==> config.mk <==
export PLATFORM = ihp-sg13g2
export DESIGN_NAME = factorial_seq_flat
export DESIGN_NICKNAME = d
export VERILOG_FILES = /design/src/rtl/factorial_seq_if.sv /design/src/rtl/factorial_seq.sv /design/src/flat_wrapper.sv
export SDC_FILE = /design/constraint.sdc
export NUM_CORES = 1
export LEC_CHECK = 0
export BUFFER_PORTS_ARGS = -buffer_cell sg13g2_buf_4
export CAP_MARGIN = 20
export CORE_UTILIZATION = 65
export DETAILED_ROUTE_END_ITERATION = 10
export PLACE_DENSITY = 0.95
export SYNTH_ARGS = -nofsm -noshare
export SYNTH_HDL_FRONTEND = slang
export SYNTH_SLANG_ARGS = --single-unit
==> constraint.sdc <==
create_clock -name clk -period 4.4 [get_ports clk]
set_input_delay 0 -clock clk [delete_from_list [all_inputs] [get_ports clk]]
set_output_delay 0 -clock clk [all_outputs]
set_load 0.05 [all_outputs]
==> src/rtl/factorial_seq_if.sv <==
// Handshake/result bundle between the factorial sequencer and its neighbours.
// The upstream stage drives start/n_in; the sequencer drives the status and the result.
interface factorial_seq_if #(
    parameter int N_W   = 4,
    parameter int RES_W = 64
);
    logic             start;
    logic [N_W-1:0]   n_in;
    logic             busy;
    logic             done;
    logic [RES_W-1:0] result;
    logic             overflow;

    modport master (
        output start, n_in,
        input  busy, done, result, overflow
    );

    modport slave (
        input  start, n_in,
        output busy, done, result, overflow
    );
endinterface

==> src/rtl/factorial_seq.sv <==
// Iterative N! sequencer. Each factor is applied with a shift-add multiplier
// that consumes one multiplier bit per clock; the result is presented with a one-cycle done pulse.
module factorial_seq #(
    parameter int N_W   = 4,
    parameter int RES_W = 64
) (
    input  logic            clk,
    input  logic            reset,
    factorial_seq_if.slave  bus
);
    localparam int P_W = RES_W + N_W;
    localparam int B_W = (N_W > 1) ? $clog2(N_W) : 1;

    typedef enum logic [1:0] {
        S_IDLE = 2'd0,
        S_MUL  = 2'd1,
        S_DONE = 2'd2
    } state_e;

    state_e           state_q;
    logic [N_W-1:0]   cnt_q;
    logic [B_W-1:0]   bit_q;
    logic [RES_W-1:0] acc_q;
    logic [P_W-1:0]   p_q;
    logic [RES_W-1:0] result_q;
    logic             overflow_q;

    logic [P_W-1:0]   p_d;
    logic             last_bit_s;

    // Partial product including the current multiplier bit.
    always_comb begin
        p_d        = p_q;
        last_bit_s = (bit_q == B_W'(N_W - 1));
        if (cnt_q[bit_q]) begin
            p_d = p_q + ({{N_W{1'b0}}, acc_q} << bit_q);
        end else begin
            p_d = p_q;
        end
    end

    // Sequencer state, datapath registers and the held result.
    always_ff @(posedge clk) begin
        if (reset) begin
            state_q    <= S_IDLE;
            cnt_q      <= '0;
            bit_q      <= '0;
            acc_q      <= '0;
            p_q        <= '0;
            result_q   <= '0;
            overflow_q <= 1'b0;
        end else begin
            case (state_q)
                S_IDLE: begin
                    if (bus.start) begin
                        cnt_q      <= bus.n_in;
                        acc_q      <= RES_W'(1);
                        overflow_q <= 1'b0;
                        p_q        <= '0;
                        bit_q      <= '0;
                        if (bus.n_in <= N_W'(1)) begin
                            result_q <= RES_W'(1);
                            state_q  <= S_DONE;
                        end else begin
                            state_q  <= S_MUL;
                        end
                    end
                end
                S_MUL: begin
                    if (last_bit_s) begin
                        // Truncate to RES_W; anything above is remembered as overflow.
                        acc_q      <= p_d[RES_W-1:0];
                        overflow_q <= overflow_q | (|p_d[P_W-1:RES_W]);
                        cnt_q      <= cnt_q - N_W'(1);
                        p_q        <= '0;
                        bit_q      <= '0;
                        if (cnt_q == N_W'(2)) begin
                            result_q <= p_d[RES_W-1:0];
                            state_q  <= S_DONE;
                        end
                    end else begin
                        p_q   <= p_d;
                        bit_q <= bit_q + B_W'(1);
                    end
                end
                S_DONE: begin
                    state_q <= S_IDLE;
                end
                default: begin
                    state_q <= S_IDLE;
                end
            endcase
        end
    end

    assign bus.busy     = (state_q != S_IDLE);
    assign bus.done     = (state_q == S_DONE);
    assign bus.result   = result_q;
    assign bus.overflow = overflow_q;
endmodule

==> src/flat_wrapper.sv <==
// flat-port wrapper written by rule: the top's interface ports become plain ports
module factorial_seq_flat 
#(
    parameter int N_W   = 4,
    parameter int RES_W = 64
)
  (clk, reset, bus_start, bus_n_in, bus_busy, bus_done, bus_result, bus_overflow);
  factorial_seq_if #(.N_W(N_W), .RES_W(RES_W)) bus_i ();
  input  logic clk;
  input  logic reset;
  input wire logic [$bits(bus_i.start)-1:0] bus_start;
  input wire logic [$bits(bus_i.n_in)-1:0] bus_n_in;
  output wire logic [$bits(bus_i.busy)-1:0] bus_busy;
  output wire logic [$bits(bus_i.done)-1:0] bus_done;
  output wire logic [$bits(bus_i.result)-1:0] bus_result;
  output wire logic [$bits(bus_i.overflow)-1:0] bus_overflow;
  assign bus_i.start = bus_start;
  assign bus_i.n_in = bus_n_in;
  assign bus_busy = bus_i.busy;
  assign bus_done = bus_i.done;
  assign bus_result = bus_i.result;
  assign bus_overflow = bus_i.overflow;
  factorial_seq #(.N_W(N_W), .RES_W(RES_W)) u_core (.clk(clk), .reset(reset), .bus(bus_i));
endmodule
==> results of run 1 <==
## worst max-delay path: stages, from the launching register on
cell and delay, ns:
dfrbpq_1 0.26, buf_1 0.19, buf_1 0.21, buf_1 0.37
buf_1 0.31, mux4_1 0.37, xnor2_1 0.15, nor2b_1 0.08
a221oi_1 0.19, nand2b_1 0.12, a21oi_1 0.11, nor3_1 0.13
o21ai_1 0.14, a22oi_1 0.18, o21ai_1 0.20, a21o_1 0.16
o21ai_1 0.10, xnor2_1 0.15, nand2_1 0.16, xnor2_1 0.16
nand3_1 0.14, a21oi_1 0.08
## logic make-up (layout without fill, tap and decap cells)
kind of cell	count (synthesis)	after routing	synth area share [%]
simple gates	874	874	23.6
compound gates	520	520	16.9
buf+inv	358	344	9.88
flops	205	205	32.9
xor+xnor	171	171	8.13
mux	112	112	8.58
other cells	1	205	0.0238
## cell usage in the layout (no fill, tap or decap), drive strengths merged, types with 48 or more instances in the layout
cell	instances
buf	286
xor2	48
nand3	65
dfrbpq	205
mux2	83
o21ai	133
xnor2	123
inv	55
nor2	242
and2	57
a21oi	243
a21o	48
nand2	318
a22oi	74
tiehi	205
## stage by stage
| stage | instances | hold WS (ns) |
|---|---|---|
| after floorplan | 2445 | 0.150 |
| after global placement | 2394 | 0.177 |
| after detailed placement | 2394 | 0.166 |
| after CTS | 2431 | 0.00192 |
| after global routing | 2431 | 0.0181 |
| final | 2431 | 0.0300 |
## per-layer routing
metal / up-vias / GRT usage [%]
Metal5: - / 0
Metal1: 7860 / -
Metal3: 1285 / 19.7
Metal4: 24 / 2.85
Metal2: 7624 / 35.6
## registers in the layout, summed over array words and instances, names as in the netlist
register             flops
u_core.acc_q            64
u_core.p_q              68
u_core.cnt_q             4
u_core.bus.result       64
u_core.bus.overflow      1
u_core.state_q           2
u_core.bit_q             2
## power breakdown
part / internal [mW] / switching [mW]
clock: 1.02 / 0.560
sequential: 2.54 / 0.0118
combinational: 0.174 / 0.365
total: 3.73 / 0.937
## cell type report
class	count	area share (%)
Clock buffer	34	4.26
Sequential cell	205	30.3
Tie cell	205	4.49
Multi-Input combinational cell	1677	52.7
Timing Repair Buffer	255	7.28
Inverter	55	0.909
## timing repair
action,CTS,global route
hold buffers,3,0
hold endpoints to repair,4,0
setup endpoints to repair,0,0
## worst max path at each step
stage	startpoint	endpoint	slack, ns	cells past startpoint
6_report	u_core.bit_q[0]	u_core.acc_q[63]	0.31	21
3_5_place_dp	u_core.bit_q[1]	u_core.bus.overflow	0.64	21
3_3_place_gp	u_core.bit_q[0]	u_core.bus.overflow	0.89	19
5_1_grt	u_core.bit_q[0]	u_core.acc_q[63]	0.06	21
4_1_cts	u_core.bit_q[0]	u_core.acc_q[63]	0.43	21
2_1_floorplan	u_core.bit_q[1]	u_core.bus.overflow	1.60	23
==> metrics.txt, run 1 <==
leakage power around 1000 nW; GP Congestion 0.515; cts bufs inserted 31; Pre-antenna DRT Iters 5; Die Y between 200 and 300 um; DRC 0; Num Clock Sinks about 210; num rows 56; Cell Area, Synth a little over 30000 um^2; multi-input logic area between 15000 and 20000 um^2; cts repair resizes 0; HPWL Detailed between 50000 and 60000 um; Slew Limit Fails 0; Top Layer Used Metal5; Setup Fix Bufs, Post-CTS 0; gr ovfl total 0; Peak VDD IR 2.72 mV; Sequential cell area 10000 um^2; Syn Area/Cell approximately 14 um^2; commonest cells in the synthesized netlist nand2_1 (318), nor2_1 (241), a21oi_1 (240); crit share post-route 92.9%; most frequent cell after synthesis nand2_1; Min Clock Period, post-route roughly 4.1 ns; Req. time, crit path around 4.6 ns; via count 16800; Cells on Worst Hold Path 5; Final Hold Viols 0; Post-Route WL approximately 70000 um; Via density ~6.9; GRT Total Usage between 10% and 20%; top_reg_cell synth dfrbpq_1; worst reg-to-reg path cell count 21; top-area cell type share of the netlist area 32.9%; pin count of the biggest net entering global routing 9; Final TNS setup 0 ns; Worst-Margin Slew approximately 0.65 ns; CP Class flip-flop to flip-flop; capturing point of the worst reg2reg path u_core.acc_q[63]; Final nets 2437; synthesized instance count 2241; CP Capture Type flip-flop; H-Tree Depth 2; PwrDens between 100 and 150 nW/um^2; Tap Count 0; min-delay src bus_n_in[2]; CTS tree built; startpoint types flip-flop; post-synthesis sequential element count 205; Ys Warns 1; worst skew pair latency just over 0.3 ns; Slew headroom 74.1%; Synth area leader dfrbpq_1; Filler Cell Count between 1500 and 2000; core area between 40000 and 50000 um^2; number of global-route vias before repair 15800; final core utilization around 72%; number of buffers on the longest clock path 3; library cells used by synthesis 41; Worst R2R Start u_core.bit_q[0]; full die area roughly 63000 um^2; sequential cell area fraction in the yosys report between 30% and 40%; Synth area leaders dfrbpq_1 (33%), nand2_1 (7.6%), a21oi_1 (7.1%); final setup vio count 0; Area Overhead vs Synth 8.48%; first-pass GRT wire length 108000 um; Port Buffers between 70 and 80; initial antenna violation count 0; worst setup margin roughly 0.31 ns; Worst Path Max Fanout 8; Worst-path clk slew around 0.030 ns; DP Area about 32000 um^2; maximum clock frequency 0.245 GHz; overall power 4.67 mW; max-cap violations 0; Min-Delay Path Class input port to flip-flop; Worst R2R Setup Slack slightly above 0.3 ns; I/O pins between 70 and 80; Initial DRC Count between 1500 and 2000; number of diodes 0; share of cells above drive strength 1 5.22%; Fin Clk Skew 0.0130 ns; status completed; WL Metal3 roughly 27000 um; Metal2 wire length ~32000 um; pre-CTS setup slack between 0.6 and 0.7 ns; Root Driver buf_8; Starting Density about two thirds; max-fanout violation count 0; Avg WL per Cell approximately 28 um; Metal4 Wirelength roughly 9000 um; RSZ-0062 raised after global routing false; Routed Antenna Nets 0; crit path DAT approximately 4.3 ns; final instance area ~33000 um^2; Hold Crit Endpoint u_core.cnt_q[2]; Die X 252 um
No activity file was read; power rests on OpenSTA's default activity.
==> run 2, diff against run 1 <==
--- a/config.mk
+++ b/config.mk
@@ -9,7 +9,8 @@
 export CAP_MARGIN = 20
 export CORE_UTILIZATION = 65
 export DETAILED_ROUTE_END_ITERATION = 10
-export PLACE_DENSITY = 0.95
+export PLACE_DENSITY = 0.89
 export SYNTH_ARGS = -nofsm -noshare
 export SYNTH_HDL_FRONTEND = slang
 export SYNTH_SLANG_ARGS = --single-unit
+export TNS_END_PERCENT = 20
==> metrics.txt, run 2 (synthesis results as in run 1) <==
startpoint types flip-flop; maximum clock frequency between 0.2 and 0.3 GHz; via count 16200; number of buffers on the longest clock path 3; Slew headroom between 70% and 80%; gr ovfl total 0; cts bufs inserted 31; status completed; worst skew pair latency approximately 0.31 ns; Filler Cell Count approximately 2100; final setup vio count 0; final hold slack 0.0223 ns; Fin Clk Skew approximately 0.011 ns; RSZ-0062 raised after global routing false; Buf/Inv on CP 3; Via density 6.67; WL Metal3 26800 um; HPWL Detailed roughly 51000 um; max-cap violations 0; Cell Count, Final, Fillers Out ~2400; Worst Path Max Fanout 8; Port Buffers 73; max reg flops 68; first-pass GRT wire length roughly 100000 um; CP Capture Type flip-flop; PwrDens between 100 and 150 nW/um^2; Area Overhead vs Synth 8.40%; pin count of the biggest net entering global routing 9; Min Clock Period, post-route between 3 and 4 ns; Root Driver buf_8; Routed Antenna Nets 0; Starting Density 66.8%; Initial DRC Count about 1300; Die X around 250 um; critical path's largest stage delay between 0.2 and 0.3 ns; Tap Count 0; register with the most flip-flops u_core.p_q; Placed Instances 2393; Peak VDD IR 3.86 mV; GRT Total Usage between 10% and 20%; max-fanout violation count 0; number of diodes 0; final instance area between 30000 and 40000 um^2; CP Class flip-flop to flip-flop; I/O pins 74; Pre-antenna DRT Iters 5; H-Tree Depth 2; Req. time, crit path between 4 and 5 ns; Worst-Margin Slew 0.629 ns; number of global-route vias before repair 15400; num rows 56; full die area 63400 um^2; crit path DAT just over 4 ns; Min-Delay Path Class input port to flip-flop; CTS tree built; Metal2 wire length 32500 um; crit share post-route between 80 and 90%; DRC 0; Die Y 252 um; Worst-path clk slew around 0.030 ns; Post-Route WL about 65000 um; Avg WL per Cell roughly 27 um; Final TNS setup 0 ns; leakage power between 900 and 1000 nW; DP Area 31700 um^2; most common cell after layout, fill and taps aside nand2_1; GP Congestion between 0.5 and 0.6; Slew Limit Fails 0; delay-heaviest family, CP compound AO/OA/AOI/OAI gates; critical-path cell list buf_1 -> buf_1 -> buf_1 -> mux2_1 -> mux2_1 -> xnor2_1 -> nor4_2 -> nor2_1 -> a221oi_1 -> nand2b_2 -> nand4_1 -> o21ai_1 -> a22oi_1 -> o21ai_1 -> a21o_1 -> o21ai_1 -> nor4_1 -> a21o_2 -> xnor2_1 -> and4_1 -> a21oi_2; commonest cells after routing, fill and taps aside nand2_1 (318), nor2_1 (241), a21oi_1 (240), dfrbpq_1 (205), tiehi (205); Final Hold Viols 0; Num Clock Sinks 205; share of cells above drive strength 1 5.23%; core area between 40000 and 50000 um^2; initial antenna violation count 0; Final nets about 2400; Max stage delay cell, worst path dfrbpq_1; Metal4 Wirelength about 5500 um
[run 2: cell types whose count changed in the layout (fill, tap and decap cells not counted)]
cell	delta
dlygate4sd3_1	-1
buf_1	-1
[run 2: repair_timing]
item | in CTS | in global routing
setup buffers | 0 | 0
gates resized for setup | 0 | 0
setup endpoints to repair | 0 | 0
hold buffers | 2 | 0
hold endpoints to repair | 6 | 0
[run 2: path summary, 6_finish.rpt]
path / from / end / slack, ns / cells past startpoint
worst max-delay path: u_core.bit_q[1] / u_core.bus.overflow / 0.56 / 21
worst min-delay path: bus_n_in[2] / u_core.cnt_q[2] / 0.02 / 5
worst max register to register: u_core.bit_q[1] / u_core.bus.overflow / 0.56 / 21
worst min register to register: u_core.bus.result[53] / u_core.bus.result[53] / 0.29 / 2
[run 2: area by class of cell]
type | count | area (um^2) | share of cell area, %
multi-input cells | 1677 | 17500 | 52.8
repair buffers | 253 | 2390 | 7.21
flip-flops and latches | 205 | 10000 | 30.3
clock buffers | 34 | 1410 | 4.26
tie cells | 205 | 1490 | 4.50
inverters | 55 | 301 | 0.910
[run 2: power breakdown]
part | total, mW | switching [mW] | internal, mW
Clock | 1.58 | 0.558 | 1.02
Combinational | 0.535 | 0.362 | 0.173
Sequential | 2.55 | 0.0119 | 2.54
Total | 4.66 | 0.932 | 3.73
[run 2: metal layers]
metal / part of all wire (%) / global-route usage [%] / vias to the layer above
Metal1: - / - / 7849
Metal2: 50 / 34.6 / 7411
Metal4: 8.6 / 0.946 / 18
Metal3: 41 / 19.5 / 917
Metal5: 0.082 / 0 / -
[run 2: stage by stage]
stage	utilization [%]	power, mW	setup WS, ns
after CTS	72.4	4.66	0.637
final	72.4	4.66	0.557
after detailed placement	69.2	3.09	0.655
after global routing	72.4	4.78	0.297
after global placement	69.2	3.08	0.812
after floorplan	-	2.95	1.60
[run 2: worst register-to-register path: stages, from the launching register on]
cell      delay, ns
dfrbpq_1       0.26
buf_1          0.20
buf_1          0.24
buf_1          0.25
mux2_1         0.26
mux2_1         0.20
xnor2_1        0.13
nor4_2         0.16
nor2_1         0.07
a221oi_1       0.15
nand2b_2       0.14
nand4_1        0.16
o21ai_1        0.17
a22oi_1        0.17
o21ai_1        0.25
a21o_1         0.17
o21ai_1        0.11
nor4_1         0.18
a21o_2         0.13
xnor2_1        0.10
and4_1         0.18
a21oi_2        0.05
==> run 3, diff against run 2 <==
--- a/config.mk
+++ b/config.mk
@@ -7,9 +7,9 @@
 export LEC_CHECK = 0
 export BUFFER_PORTS_ARGS = -buffer_cell sg13g2_buf_4
 export CAP_MARGIN = 20
-export CORE_UTILIZATION = 65
+export CORE_UTILIZATION = 64
 export DETAILED_ROUTE_END_ITERATION = 10
-export PLACE_DENSITY = 0.89
+export PLACE_DENSITY = 0.88
 export SYNTH_ARGS = -nofsm -noshare
 export SYNTH_HDL_FRONTEND = slang
 export SYNTH_SLANG_ARGS = --single-unit
==> constraint.sdc (replaced) <==
create_clock -name clk -period 3.8 [get_ports clk]
set_input_delay 0 -clock clk [delete_from_list [all_inputs] [get_ports clk]]
set_output_delay 0 -clock clk [all_outputs]
set_load 0.05 [all_outputs]
==> metrics.txt, run 3 (synthesis results as in run 1) <==
Post-Route WL about 64000 um; CP Class flip-flop to flip-flop; I/O pins 74; CP Capture Type flip-flop; full die area 64200 um^2; Metal4 Wirelength approximately 5000 um; Setup Fix Bufs, Post-CTS 0; number of diodes 0; crit share post-route between 90% and 100%; worst skew pair latency around 0.31 ns; Worst-Margin Slew between 0.6 and 0.7 ns; Sequential cell area ~10000 um^2; final core utilization ~70%; startpoint types flip-flop; Final nets 2448; GRT Total Usage approximately an eighth; max reg flops between 60 and 70; Starting Density 65.0%; Via density roughly 6.6; gr ovfl total 0; Initial DRC Count between 1000 and 1500; Port Buffers 73; Metal2 wire length roughly 33000 um; WL Metal3 between 20000 and 30000 um; DRC 0; Final Hold Viols 0; Final TNS setup 0 ns; Root Driver buf_8; initial antenna violation count 0; num rows 57; Routed Antenna Nets 0; max-fanout violation count 0; CTS tree built; Die X 253 um; leakage power slightly above 1000 nW; number of global-route vias before repair about 15000; Cell Count, Final, Fillers Out between 2000 and 2500; commonest cells after routing, fill and taps aside nand2_1 (318), nor2_1 (241), a21oi_1 (239), dfrbpq_1 (205), tiehi (205); Avg WL per Cell 26.3 um; Min-Delay Path Class input port to flip-flop; Worst Path Max Fanout 8; Req. time, crit path between 3 and 4 ns; final setup vio count 0; most common cell after layout, fill and taps aside nand2_1; max-cap violations 0; Peak VDD IR between 3 and 4 mV; Min Clock Period, post-route 3.55 ns; Die Y around 250 um; Slew Limit Fails 0; PwrDens approximately 160 nW/um^2; first-pass GRT wire length approximately 100000 um; status completed; RSZ-0062 raised after global routing false; share of cells above drive strength 1 under 10%; via count roughly 16000; Num Clock Sinks about 210; Tap Count 0; final instance area ~33000 um^2; pin count of the biggest net entering global routing 9; HPWL Detailed approximately 50000 um; Slew headroom roughly 75%; core area 47000 um^2; number of buffers on the longest clock path 3; Filler Cell Count between 2000 and 2500; DP Area 31800 um^2; Area Overhead vs Synth 8.93%; multi-input logic area between 15000 and 20000 um^2; GP Congestion between 0.5 and 0.6; crit path DAT about 3.7 ns; maximum clock frequency between 0.2 and 0.3 GHz; Placed Instances ~2400; Pre-antenna DRT Iters 7; Fin Clk Skew between 0.007 and 0.008 ns; cts bufs inserted 31; register with the most flip-flops u_core.p_q; H-Tree Depth 2; Worst-path clk slew 0.03 ns
==> run 3: cell count changes in the layout (fill, tap and decap cells not counted) <==
cell | previous run | this run
buf_2 | 2 | 9
buf_4 | 73 | 75
dlygate4sd3_1 | 2 | 4
a21oi_1 | 240 | 239
a21oi_2 | 3 | 4
buf_1 | 176 | 177
buf_8 | 6 | 7
==> run 3: repair_timing <==
action                     4_1_cts  5_1_grt
setup endpoints to repair        0        4
resized for setup                0        3
hold endpoints to repair         5        0
hold buffers                     4        0
==> run 3: path summary, 6_finish.rpt <==
check	startpoint	to	slack [ns]	cells after the start
max	u_core.bit_q[1]	u_core.bus.overflow	0.25	21
min	bus_n_in[2]	u_core.cnt_q[2]	0.05	5
max reg2reg	u_core.bit_q[1]	u_core.bus.overflow	0.25	21
min reg2reg	u_core.p_q[26]	u_core.p_q[26]	0.29	2
==> run 3: power breakdown <==
group,switching [mW],internal [mW]
clock,0.652,1.18
sequential,0.0142,2.94
combinational,0.425,0.208
total,1.09,4.33
==> run 3: metal layers <==
layer	up-vias	part of all wire [%]	global-route usage (%)
Metal1	7866	-	-
Metal2	7331	51	33.7
Metal3	836	42	19.0
Metal4	2	7.8	0.533
Metal5	-	0.0016	0
==> run 3: per-stage QoR <==
stage               hold WS [ns]  power (mW)  setup WS (ns)
global route              0.0485        5.55         0.0102
global placement           0.170        3.58          0.464
CTS                       0.0104        5.41          0.246
detailed placement         0.189        3.59          0.321
finish                    0.0459        5.42          0.253
floorplan                  0.150        3.41           1.00
==> run 3: critical path, stage by stage (launching register included) <==
cell      delay (ns)
dfrbpq_1        0.23
buf_1           0.19
buf_8           0.13
mux2_1          0.16
buf_1           0.19
nand2_1         0.10
a21o_1          0.12
a221oi_1        0.24
o21ai_1         0.15
a221oi_1        0.21
or4_1           0.16
a21oi_2         0.06
o21ai_1         0.15
a22oi_1         0.18
o21ai_1         0.26
a21o_1          0.17
o21ai_1         0.10
nor4_1          0.17
a21o_2          0.13
xnor2_1         0.09
and4_1          0.18
a21oi_2         0.05
==> run 3: layout make-up <==
class                   count  share of cell area, %
inverters                  55                  0.906
flip-flops and latches    205                   30.2
multi-input cells        1677                   52.5
tie cells                 205                   4.47
repair buffers            266                   7.65
clock buffers              34                   4.24
